==> src/rtl/fnn_argmax_sequencer.sv <==
// Output-layer argmax sequencer: time-shares one neuron datapath across NUM_CLASSES
// neurons and tracks the running maximum with a single strict comparator.
module fnn_argmax_sequencer #(
   parameter int unsigned NUM_CLASSES = 10,
   parameter int unsigned SCORE_W     = 8,
   parameter int unsigned IDX_W       = 4
) (
   input  logic               clk,
   input  logic               rst,
   input  logic               start,
   output logic               busy,
   output logic [IDX_W-1:0]   neuron_sel,
   output logic               neuron_start,
   input  logic               neuron_done,
   input  logic [SCORE_W-1:0] neuron_score,
   output logic [IDX_W-1:0]   max,
   output logic [SCORE_W-1:0] max_score,
   output logic               valid,
   input  logic               ready
);

   typedef enum logic [1:0] {IDLE, ISSUE, WAIT, DONE} state_t;

   localparam logic [IDX_W-1:0] LAST_IDX = IDX_W'(NUM_CLASSES - 1);

   state_t             state, state_nxt;
   logic [IDX_W-1:0]   idx, best_idx, cand_idx;
   logic [SCORE_W-1:0] best_score, cand_score;
   logic               take, last;

   always_comb begin
      // Strict compare keeps the lowest index on ties; idx 0 always seeds the max.
      take       = (idx == '0) || (neuron_score > best_score);
      cand_idx   = take ? idx : best_idx;
      cand_score = take ? neuron_score : best_score;
      last       = (idx == LAST_IDX);

      state_nxt    = state;
      busy         = (state != IDLE);
      neuron_start = (state == ISSUE);
      valid        = (state == DONE);
      neuron_sel   = idx;

      case (state)
         IDLE:    if (start) state_nxt = ISSUE;
         ISSUE:   state_nxt = WAIT;
         WAIT:    if (neuron_done) state_nxt = last ? DONE : ISSUE;
         DONE:    if (ready) state_nxt = IDLE;
         default: state_nxt = IDLE;
      endcase
   end

   always_ff @(posedge clk or negedge rst) begin
      if (!rst) begin
         state      <= IDLE;
         idx        <= '0;
         best_idx   <= '0;
         best_score <= '0;
         max        <= '0;
         max_score  <= '0;
      end else begin
         state <= state_nxt;
         case (state)
            IDLE: if (start) idx <= '0;
            WAIT: begin
               if (neuron_done) begin
                  best_idx   <= cand_idx;
                  best_score <= cand_score;
                  if (last) begin
                     max       <= cand_idx;
                     max_score <= cand_score;
                  end else begin
                     idx <= idx + 1'b1;
                  end
               end
            end
            default: ;
         endcase
      end
   end

endmodule

==> config.mk <==
export PLATFORM = ihp-sg13g2
export DESIGN_NAME = fnn_argmax_sequencer
export DESIGN_NICKNAME = d
export VERILOG_FILES = /design/src/rtl/fnn_argmax_sequencer.sv
export SDC_FILE = /design/constraint.sdc
export NUM_CORES = 1
export LEC_CHECK = 0
export ABC_AREA = 1
export CAP_MARGIN = 25
export CORE_UTILIZATION = 44
export CTS_CLUSTER_SIZE = 5
export DETAILED_ROUTE_END_ITERATION = 10
export DONT_BUFFER_PORTS = 1
export HOLD_SLACK_MARGIN = 0.15
export SLEW_MARGIN = 20
export SYNTH_ARGS = -nofsm -noshare
export SYNTH_HDL_FRONTEND = slang
export SYNTH_SLANG_ARGS = --single-unit
==> constraint.sdc <==
create_clock -name clk -period 1.3 [get_ports clk]
set_clock_uncertainty 0.05 [all_clocks]
set_input_delay 0.195 -clock clk [delete_from_list [all_inputs] [get_ports clk]]
set_output_delay 0.195 -clock clk [all_outputs]
set_load 0.01 [all_outputs]
After elaboration in Yosys (flattened, before gate mapping)
Cells that the tools add are included.
{"block": "totals", "regBits": 30, "out_inout_bits": 19, "elab_cells": 36}
{"block": "op_classes", "add_sub_neg": 1, "order_cmp": 1, "eq_ne": 8, "mux": 11, "n_reduce_logical": 9}
{"op": "two-way mux 4 bit", "count": 4}
{"op": "> comparator 8 bit", "count": 1}
{"op": "two-way mux 2 bit", "count": 4}
{"op": "two-way mux 8 bit", "count": 1}
{"op": "one-hot mux 2 bit (4 select lines)", "count": 1}
{"op": "one-hot mux 4 bit (2 select lines)", "count": 1}
{"op": "!= test 2 bit (second input constant)", "count": 3}
{"op": "AND reduction 3 bit", "count": 2}
{"op": "adder 4 x 1 -> 4 bit (second input constant)", "count": 1}
{"op": "equality test 2 bit (second input constant)", "count": 2}
{"op": "equality test 4 bit (second input constant)", "count": 1}
{"op": "zero test 4 bit", "count": 1}
{"op": "AND reduction 4 bit", "count": 1}
{"op": "nonzero test 2 bit", "count": 2}
{"op": "equality test 2 x 1 -> 1 bit (second input constant)", "count": 1}
{"op": "zero test 2 bit", "count": 1}
{"op": "!= test 2 x 1 -> 1 bit (second input constant)", "count": 1}
{"op": "AND reduction 2 bit", "count": 1}
{"op": "logical OR 1 bit", "count": 1}

Logic depth before layout (Yosys ltp)
Gate-level depths: netlist of the first run.
{"block": "depth", "depth_word": 4, "mapped_depth": 13, "ltp_nobuf": 13}

Least setup slack after synthesis of the first run
Ideal clock, no wire load.
{"block": "synth_path", "kind": "reg2reg", "from": "register state[0]", "to": "register idx[3], in the netlist neuron_sel[3]", "setup_ns": 0.129, "t_arrival_ns": 0.960, "slack_ns": 0.161, "path_stages_with_launch": 11, "n_path_buf": 0, "period_less_slack_ns": 1.139, "cell_sequence": "dfrbpq_1 -> inv_4 -> nand2b_1 -> nor2_1 -> a21oi_1 -> nand2_1 -> nor2_1 -> nand3_1 -> inv_1 -> nor2_1 -> nor3_1"}
{"block": "synth_between", "elab_chain_len": 3, "elab_cells_between_ends": 8, "classes_between": "eq/ne (4); mux (1); reduce/logical (3)"}
{"item": "from (decl)", "line_no": "26", "text": "state_t state, state_nxt;"}
{"item": "from (signal assigned)", "line_no": "62", "text": "state <= state_nxt;"}
{"item": "equality test 2 bit or zero test 2 bit (tied branches)", "line_no": "63", "text": "case (state)"}
{"item": "!= test 2 bit (no line) or nonzero test 2 bit (tied branches)"}
{"item": "AND reduction 4 bit (no line)"}
{"item": "to (signal assigned)", "line_no": "73", "text": "idx <= idx + 1'b1;"}
{"item": "to (decl)", "line_no": "27", "text": "logic [IDX_W-1:0] idx, best_idx, cand_idx;"}
Parallel ways exist; a longest one is shown, timed or not.
A chain may end at the register's enable or synchronous reset.

Worst setup path in the final report of the first run
{"block": "layout_path", "from": "register best_score[5]", "to": "register max_score[5]"}
{"block": "layout_between", "elab_chain_len": 3}
{"item": "from (decl)", "line_no": "28", "text": "logic [SCORE_W-1:0] best_score, cand_score;"}
{"item": "from (signal assigned)", "line_no": "68", "text": "best_score <= cand_score;"}
{"item": "> comparator 8 bit", "line_no": "33", "text": "take = (idx == '0) || (neuron_score > best_score);"}
{"item": "logical OR 1 bit", "line_no": "33"}
{"item": "two-way mux 8 bit (*)", "line_no": "35", "text": "cand_score = take ? neuron_score : best_score;"}
{"item": "to (signal assigned)", "line_no": "71", "text": "max_score <= cand_score;"}
{"item": "to (decl)", "line_no": "17", "text": "output logic [SCORE_W-1:0] max_score,"}
Mark *: on every way between the ends. The rest lies on a longest branch, timed or not.

==> results of run 1 <==
## placed cells by master (no fill, tap or decap)
| master | count |
|---|---|
| buf_8 | 3 |
| nor2b_2 | 3 |
| xor2_1 | 2 |
| buf_4 | 10 |
| dfrbpq_2 | 4 |
| dfrbpq_1 | 26 |
| nand3_1 | 40 |
| inv_4 | 2 |
| inv_1 | 29 |
| nand2_1 | 72 |
| a21oi_1 | 2 |
| nand2_2 | 19 |
| nor2_1 | 15 |
| nor3_1 | 6 |
| inv_2 | 3 |
| nand2b_1 | 1 |
| buf_1 | 30 |
| buf_2 | 6 |
| nor2b_1 | 1 |
| dlygate4sd3_1 | 11 |
| o21ai_1 | 6 |
| nor2_2 | 1 |
## layer usage
metal	track usage (%)	up-vias	share of wire [%]
Metal5	0	-	0
Metal4	0	0	1.6
Metal3	10.5	32	44
Metal2	16.1	740	55
Metal1	-	877	-
## final timing paths
kind / startpoint / endpoint / slack [ns] / cells past startpoint
worst min register to register: best_idx[3] / best_idx[3] / 0.25 / 2
max in group asynchronous: rst / best_score[2] / 0.21 / 3
worst max-delay path: best_score[5] / max_score[5] / -0.006 / 13
worst max register to register: best_score[5] / max_score[5] / -0.006 / 13
worst min-delay path: neuron_score[0] / max_score[0] / 0.17 / 4
min in group asynchronous: rst / best_score[6] / 0.65 / 2
## logic make-up after synthesis
family                    after synthesis  synth area share [%]
and+or+nand+nor                       158                  40.9
buffers and inverters                  38                  7.91
DFF                                    30                  47.8
AOI/OAI and AO/OA                       8                  2.36
xor gates and xnor gates                2                 0.945
## final cells by class
cell class                 count  area (um^2)
clock buffer                   9          131
clock inverter                 2         10.9
fill                         388         2820
inverter                      32          191
multi-input combinational    168         1420
sequential                    30         1480
timing repair buffer          51          537
## repair_timing
item	4_1_cts	5_1_grt
setup endpoints to repair	13	24
setup buffers	2	12
hold buffers	11	0
hold endpoints to repair	43	0
resized for setup	0	30
pin swaps	0	10
## power groups by stage
| stage | Sequential, mW | Clock, mW | Combinational (mW) |
|---|---|---|---|
| after floorplan | 1.67 | 0 | 0.685 |
| after global routing | 1.71 | 0.547 | 1.30 |
| after CTS | 1.68 | 0.502 | 0.971 |
| final | 1.69 | 0.491 | 1.16 |
| after detailed placement | 1.69 | 0 | 0.902 |
| after global placement | 1.69 | 0 | 0.899 |
## sequential cells by signal (all words and copies together) (netlist names)
register    flops
best_score      8
neuron_sel      4
max             4
state           2
max_score       8
best_idx        4
## cell usage after synthesis
| cell type | number | area share (%) |
|---|---|---|
| inv_2 | 2 | 0.47 |
| nand2_2 | 4 | 1.4 |
| nor2b_2 | 1 | 0.41 |
| xor2_1 | 2 | 0.95 |
| inv_4 | 1 | 0.35 |
| nor3_1 | 6 | 1.8 |
| nand3_1 | 40 | 12 |
| nor2_1 | 16 | 3.8 |
| o21ai_1 | 6 | 1.8 |
| buf_1 | 5 | 1.2 |
| dfrbpq_1 | 30 | 48 |
| nor2b_1 | 3 | 0.89 |
| a21oi_1 | 2 | 0.59 |
| nand2_1 | 87 | 21 |
| nand2b_1 | 1 | 0.30 |
| inv_1 | 29 | 5.1 |
| buf_8 | 1 | 0.77 |
## worst min-delay path: stages
cell and delay (ns):
inv_1 0.07, nand2_2 0.07, nand3_1 0.04, nand2_1 0.04
==> results.toml, run 1 <==
[clock_network]
cts_sinks = 30
cts.clk_slew.worst_paths_ns = 0.04
cts_buffer_depth = 2
worstSkewPairLatency_ns = 0.23
cts_tree = "built"
htreeDepth = 3
cts-buffers-inserted = 9
cts-root-buf = "buf_4"

[floorplan]
die_width_um = 119
die-area_um2 = 14100
die_h_um = 119
core_um2 = 6590
rows = 21
tap_cells = 0
io_pins = 32
start_util_pct = 46.6

[routing]
wl_mm = 6.47
drt_iter0_markers = 119
wl_per_cell_um = 22.2
wl_metal3_mm = 2.82
first_pass_iters = 4
wl_metal2_mm = 3.55
route.metal4.wl_um = 102
viasPerCell = 5.65
vias = 1649
drc = 0
antenna_left = 0

[power_and_ir_drop]
peakVddDrop_mv = 9.91
comb_power_share_pct = 34.7
powerDensity_nw_per_um2 = 888
swShare_pct = 31.0
internal_power_mw = 2.31
leakage_nw = 194
switching_power_mw = 1.04
clockPowerShare_pct = 14.7
pwr-share-seq_pct = 50.6
power.total_mw = 3.35

[critical_path]
required_ns = 1.35
critPathSlowestCell = "dfrbpq_2"
endpoint_kind = "register"
arrival_ns = 1.36
critPathBufInv = 2
worstPathMaxFanout = 6
worstSetupPathType = "register to register"
crit_family = "simple AND/OR/NAND/NOR gates"
slowest_delay_ns = 0.19
startpoint_type = "register"
cp_cell_sequence = "nand2_1 -> nand2_1 -> nor2b_2 -> nand2_2 -> nor2b_2 -> buf_1 -> nand2_2 -> nand2_2 -> nand2_2 -> buf_2 -> nand3_1 -> nand3_1 -> nand2_1"
path_common_cell = "nand2_2"

[logic_synthesis]
syn_area_per_cell_um2 = 13.0
yosys_warnings = 1
post_synth_num_cell_types = 17
synthesis.area_um2 = 3070
synthCells = 236
postSynthRegisterBits = 30
syn_nets = 249
ys_seq_area_share_pct = 47.8

[cells_and_area]
final_core_util_pct = 57.2
insertedDiodeCount = 0
drive_gt1_share_pct = 17.5
final_area_um2 = 3770
area_delta_synth_final_pct = 22.7
finalNonFillerCells = 292
fin_nets = 305

[placement]
dp.cells = 252
gp_congestion = 0.477
hpwlAfterDp_mm = 4.35
port_buffers = 0
pre_cts_slack_ns = -0.0239
placed_area_um2 = 3190

[sta]
period_needed_ns = 1.31
drv_fanout = 0
fmax_ghz = 0.766
setup_viol = 1
rsz0062_at_grt = "yes"
finalHoldViolCount = 0
setup_tns_ns = -0.00577
max_slew.worst_pin.slew_ns = 0.265
slew_headroom_pct = 89.4
hold_slack_ns = 0.170
layout_setup_ws_ns = -0.00577
drv_slew = 0
post-route-period-util_pct = 100

[global_route]
gr-usage-all-layers_pct = 6.46
antenna_found_initial = 0
grt_max_degree = 31
grt_pass1_wl_mm = 9.76
grt_pass1_vias = 1561
grt-ovfl-total = 0

[outcome]
violations = "setup timing"
status = "finished with violations"

[min_path]
hold_class = "input pin to register"

[flow_run]
drv_cap = 0
Power figures use the tool's default switching activity.
==> run 2: changes to the inputs <==
--- a/config.mk
+++ b/config.mk
@@ -7,11 +7,14 @@
 export LEC_CHECK = 0
 export ABC_AREA = 1
 export CAP_MARGIN = 25
+export CORE_ASPECT_RATIO = 0.9
 export CORE_UTILIZATION = 44
+export CTS_BUF_LIST = sg13g2_buf_2 sg13g2_buf_4 sg13g2_buf_8
 export CTS_CLUSTER_SIZE = 5
 export DETAILED_ROUTE_END_ITERATION = 10
 export DONT_BUFFER_PORTS = 1
 export HOLD_SLACK_MARGIN = 0.15
+export SETUP_SLACK_MARGIN = 0.2
 export SLEW_MARGIN = 20
 export SYNTH_ARGS = -nofsm -noshare
 export SYNTH_HDL_FRONTEND = slang
==> results.toml, run 2 (same netlist as run 1, synthesis figures left out) <==
[outcome]
status = "finished with violations"
violations = "fanout limit"

[cells_and_area]
final_core_util_pct = 57.7
final_cell_mix = "nand2_1, nand3_1, inv_1, nand2_2, dfrbpq_1"
final_common_cell = "nand2_1"
drive_gt1_share_pct = 24.4
final_area_um2 = 3810
reg.largest.list = "best_score: 8 flops, max_score: 8 flops"
insertedDiodeCount = 0
finalNonFillerCells = 283
area_delta_synth_final_pct = 24.0
fin_nets = 292

[critical_path]
r2r_cells = 13
slowest_delay_ns = 0.20
arrival_ns = 1.30
r2r_start = "best_score[6]"
endpoint_kind = "register"
crit_family = "simple AND/OR/NAND/NOR gates"
critPathBufInv = 3
cp_cell_sequence = "inv_2 -> nand2_2 -> o21ai_1 -> inv_1 -> nand2_2 -> nor2b_2 -> nand3_1 -> nand2_2 -> nand2_2 -> buf_2 -> nand2_2 -> nand3_1 -> nand2_1"
r2r_slack_ns = 0.05
r2r_end = "max[1]"
required_ns = 1.36
startpoint_type = "register"
path_common_cell = "nand2_2"
worstSetupPathType = "register to register"
critPathSlowestCell = "dfrbpq_2"
cp_num_cells = 13
worstPathMaxFanout = 3

[routing]
drt_iter0_markers = 98
drc = 0
wl_mm = 6.12
first_pass_iters = 4
antenna_left = 0
vias = 1567
wl_per_cell_um = 21.6
viasPerCell = 5.54

[clock_network]
cts-root-buf = "buf_4"
cts.clk_slew.worst_paths_ns = 0.04
worstSkewPairLatency_ns = 0.23
cts-buffers-inserted = 9
htreeDepth = 3
cts_buffer_depth = 2
cts_sinks = 30
cts_tree = "built"

[floorplan]
start_util_pct = 46.5
die-area_um2 = 14100
io_pins = 32
die_h_um = 114
core_um2 = 6600
die_width_um = 123
tap_cells = 0
rows = 20

[power_and_ir_drop]
peakVddDrop_mv = 7.25
powerDensity_nw_per_um2 = 894
leakage_nw = 193

[sta]
setup_tns_ns = 0
post-route-period-util_pct = 95.9
rsz0062_at_grt = "yes"
drv_fanout = 1
drv_slew = 0
max_slew.worst_pin.slew_ns = 0.191
finalHoldViolCount = 0
setup_viol = 0
fmax_ghz = 0.802
period_needed_ns = 1.25
slew_headroom_pct = 92.4

[min_path]
whs_path_depth = 3
whs_endpoint = "state[0]"
hold_class = "input pin to register"
hp-start = "neuron_done"

[global_route]
grt_pass1_wl_mm = 9.91
grt_pass1_vias = 1624
antenna_found_initial = 0
grt_max_degree = 31
gr-usage-all-layers_pct = 6.64
grt-ovfl-total = 0

[placement]
placed_area_um2 = 3230
dp.cells = 248
port_buffers = 0
gp_congestion = 0.485
hpwlAfterDp_mm = 4.33

[flow_run]
drv_cap = 0
==> run 2: cell types whose count changed in the layout (fill, tap and decap cells not counted), sizes merged <==
cell,delta
buf,-9
==> run 2: final cells by class <==
type / count / area [um^2]
Clock buffer: 13 / 167
Clock inverter: 2 / 10.9
Fill cell: 377 / 2790
Inverter: 32 / 200
Multi-Input combinational cell: 168 / 1480
Sequential cell: 30 / 1480
Timing Repair Buffer: 38 / 474
==> run 2: worst max-delay path by stage <==
stage	startpoint	end	slack, ns
2_1_floorplan	best_score[6]	best_score[1]	0.19
3_3_place_gp	best_score[4]	best_score[5]	0.07
3_5_place_dp	neuron_score[0]	best_score[5]	0.04
4_1_cts	best_score[6]	max[1]	0.06
5_1_grt	best_score[6]	max_score[4]	-0.06
6_report	best_score[6]	max[1]	0.05
==> run 2: worst register-to-register path: stages, from the launching register on <==
cell and delay [ns]:
dfrbpq_2 0.20, inv_2 0.04, nand2_2 0.03, o21ai_1 0.07, inv_1 0.06, nand2_2 0.05
nor2b_2 0.07, nand3_1 0.11, nand2_2 0.09, nand2_2 0.08, buf_2 0.10, nand2_2 0.03
nand3_1 0.10, nand2_1 0.05
==> run 2: power breakdown <==
part | internal [mW] | switching, mW
combinational | 0.480 | 0.672
clock | 0.316 | 0.237
sequential | 1.58 | 0.127
==> run 2: stage by stage <==
| step | power (mW) | setup WS (ns) | hold slack, ns |
|---|---|---|---|
| after CTS | 3.36 | 0.0647 | 0.0130 |
| after global placement | 2.63 | 0.0731 | 0.234 |
| final | 3.41 | 0.0537 | 0.191 |
| after global routing | 3.63 | -0.0608 | 0.189 |
| after detailed placement | 2.65 | 0.0393 | 0.236 |
| after floorplan | 2.40 | 0.189 | 0.221 |
==> run 2: per-layer routing <==
| metal | global-route usage [%] | wire [um] | vias to the layer above |
|---|---|---|---|
| Metal5 | 0 | 0 | - |
| Metal4 | 0 | 61 | 0 |
| Metal3 | 10.7 | 2740 | 13 |
| Metal2 | 16.9 | 3320 | 703 |
| Metal1 | - | - | 851 |
==> run 2: repair_timing <==
action,CTS,global route
hold buffers,10,2
setup endpoints to repair,27,28
gates cloned,0,0
pin swaps,1,1
setup buffers,6,2
gates resized for setup,19,8
endpoints found under the hold margin,47,30
==> run 3: changes to the inputs <==
--- a/config.mk
+++ b/config.mk
@@ -8,12 +8,13 @@
 export ABC_AREA = 1
 export CAP_MARGIN = 25
 export CORE_ASPECT_RATIO = 0.9
-export CORE_UTILIZATION = 44
+export CORE_UTILIZATION = 62
 export CTS_BUF_LIST = sg13g2_buf_2 sg13g2_buf_4 sg13g2_buf_8
 export CTS_CLUSTER_SIZE = 5
 export DETAILED_ROUTE_END_ITERATION = 10
 export DONT_BUFFER_PORTS = 1
 export HOLD_SLACK_MARGIN = 0.15
+export PLACE_DENSITY = 0.81
 export SETUP_SLACK_MARGIN = 0.2
 export SLEW_MARGIN = 20
 export SYNTH_ARGS = -nofsm -noshare
==> results.toml, run 3 (same netlist as run 1, synthesis figures left out) <==
[outcome]
status = "finished with violations"
violations = "fanout limit"

[placement]
pre_cts_slack_ns = 0.00435
port_buffers = 0
placed_area_um2 = 3220
gp_congestion = 0.482
hpwlAfterDp_mm = 4.37

[power_and_ir_drop]
internal_power_mw = 2.30
pwr-share-seq_pct = 51.5
swShare_pct = 31.3
comb_power_share_pct = 34.5
powerDensity_nw_per_um2 = 901
clockPowerShare_pct = 14.0
peakVddDrop_mv = 9.36
switching_power_mw = 1.05
leakage_nw = 92.4

[floorplan]
die_width_um = 109
rows = 17
io_pins = 32
die-area_um2 = 11100
start_util_pct = 64.7
die_h_um = 102
tap_cells = 0
core_um2 = 4750

[global_route]
antenna_found_initial = 0
use_metal4_pct = 0
grt_use_metal3_pct = 12.4
grt.busiest_layer = "Metal2"
grt_max_degree = 31
grt_pass1_vias = 1643
grt_util_metal2_pct = 20.3
gr-usage-all-layers_pct = 7.93
grt-ovfl-total = 0
grt_pass1_wl_mm = 9.81

[critical_path]
worstPathMaxFanout = 6
required_ns = 1.34
worstSetupPathType = "register to register"
arrival_ns = 1.32
critPathSlowestCell = "dfrbpq_2"
path_common_cell = "nand2_2"
r2r_start = "best_score[6]"
startpoint_type = "register"
crit_start = "best_score[6]"
slowest_delay_ns = 0.20
cp_cell_sequence = "inv_2 -> nand2_2 -> o21ai_1 -> inv_1 -> nand2_2 -> nor2b_2 -> nand3_1 -> nand2_2 -> nand2_2 -> buf_8 -> nand2_2 -> nand3_1 -> nand2_1"
endpoint_kind = "register"

[sta]
fmax_ghz = 0.782
setup_viol = 0
period_needed_ns = 1.28
drv_slew = 0
finalHoldViolCount = 0
rsz0062_at_grt = "yes"
slew_headroom_pct = 68.4
drv_fanout = 1
layout_setup_ws_ns = 0.0208
max_slew.worst_pin.slew_ns = 0.793
post-route-period-util_pct = 98.4

[cells_and_area]
fin_nets = 293
insertedDiodeCount = 0
final_cell_mix = "nand2_1, nand3_1, inv_1"
reg.largest.list = "best_score: 8 flops, max_score: 8 flops"
area_delta_synth_final_pct = 20.8
drive_gt1_share_pct = 22.9
nFillCells = 188
final_area_um2 = 3710
final_common_cell = "nand2_1"

[clock_network]
cts_buffer_depth = 2
cts-root-buf = "buf_4"
worstSkewPairLatency_ns = 0.21
cts.clk_slew.worst_paths_ns = 0.04
cts_tree = "built"
cts-buffers-inserted = 9
htreeDepth = 3
cts_sinks = 30

[flow_run]
drv_cap = 0

[routing]
drc = 0
viasPerCell = 5.94
vias = 1664
wl_per_cell_um = 22.2
drt_iter0_markers = 134
wl_mm = 6.21
first_pass_iters = 4
antenna_left = 0

[min_path]
hold_class = "input pin to register"
hp-start = "neuron_score[0]"
run 3: cell types whose count changed in the layout (fill, tap and decap cells not counted), moves of 2 or more:
cell      before  now
buf_1         20   23
buf_2          6    3
dfrbpq_1      24   22
dfrbpq_2       6    8
nand2_1       65   67
nand2_2       26   24
run 3: worst max-delay path: cells and delay by family, from the launching register on:
kind | cells | cell delay [ns]
buf+inv | 3 | 0.22
simple gates | 9 | 0.61
flops | 1 | 0.20
compound gates | 1 | 0.09
run 3: layout make-up:
type / instances / area (um^2) / share of cell area, %
sequential: 30 / 1480 / 40.0
multi-input combinational: 168 / 1470 / 39.7
timing repair buffer: 39 / 419 / 11.3
inverter: 32 / 194 / 5.23
clock buffer: 9 / 131 / 3.52
clock inverter: 2 / 10.9 / 0.293
run 3: through the flow:
stage	cells	power [mW]	util [%]	setup TNS (ns)	hold slack [ns]
global placement	248	2.60	67.8	0	0.236
detailed placement	248	2.65	67.8	0	0.238
CTS	274	3.24	76.3	0	0.0265
global route	280	3.53	78.1	-1.84	0.176
floorplan	236	2.40	-	0	0.221
finish	280	3.34	78.1	0	0.166
run 3: timing repair:
| action | CTS | global route |
|---|---|---|
| resized for setup | 19 | 7 |
| hold buffers | 8 | 2 |
| setup buffers | 7 | 4 |
| pin swaps | 9 | 5 |
| hold endpoints to repair | 46 | 31 |
| gates cloned | 0 | 0 |
| setup endpoints to repair | 28 | 28 |
run 3: worst paths after layout:
kind | end | slack [ns] | cells after the start
min in group asynchronous | max_score[1] | 1.12 | 1
max in group asynchronous | best_score[6] | 0.05 | 1
min reg2reg | best_idx[2] | 0.25 | 2
max reg2reg | best_score[5] | 0.02 | 13
max | best_score[5] | 0.02 | 13
min | max_score[0] | 0.17 | 4
run 3: power by group through the flow:
stage | Sequential, mW | Combinational [mW] | Clock, mW
final | 1.72 | 1.15 | 0.469
after global routing | 1.74 | 1.26 | 0.526
after CTS | 1.71 | 1.05 | 0.480
after detailed placement | 1.72 | 0.924 | 0
after global placement | 1.71 | 0.886 | 0
after floorplan | 1.68 | 0.720 | 0
run 3: layer usage:
| metal | routed length [um] | share of wire (%) | up-vias |
|---|---|---|---|
| Metal1 | - | - | 843 |
| Metal2 | 3340 | 54 | 762 |
| Metal3 | 2640 | 42 | 59 |
| Metal4 | 226 | 3.6 | 0 |
| Metal5 | 0 | 0 | - |
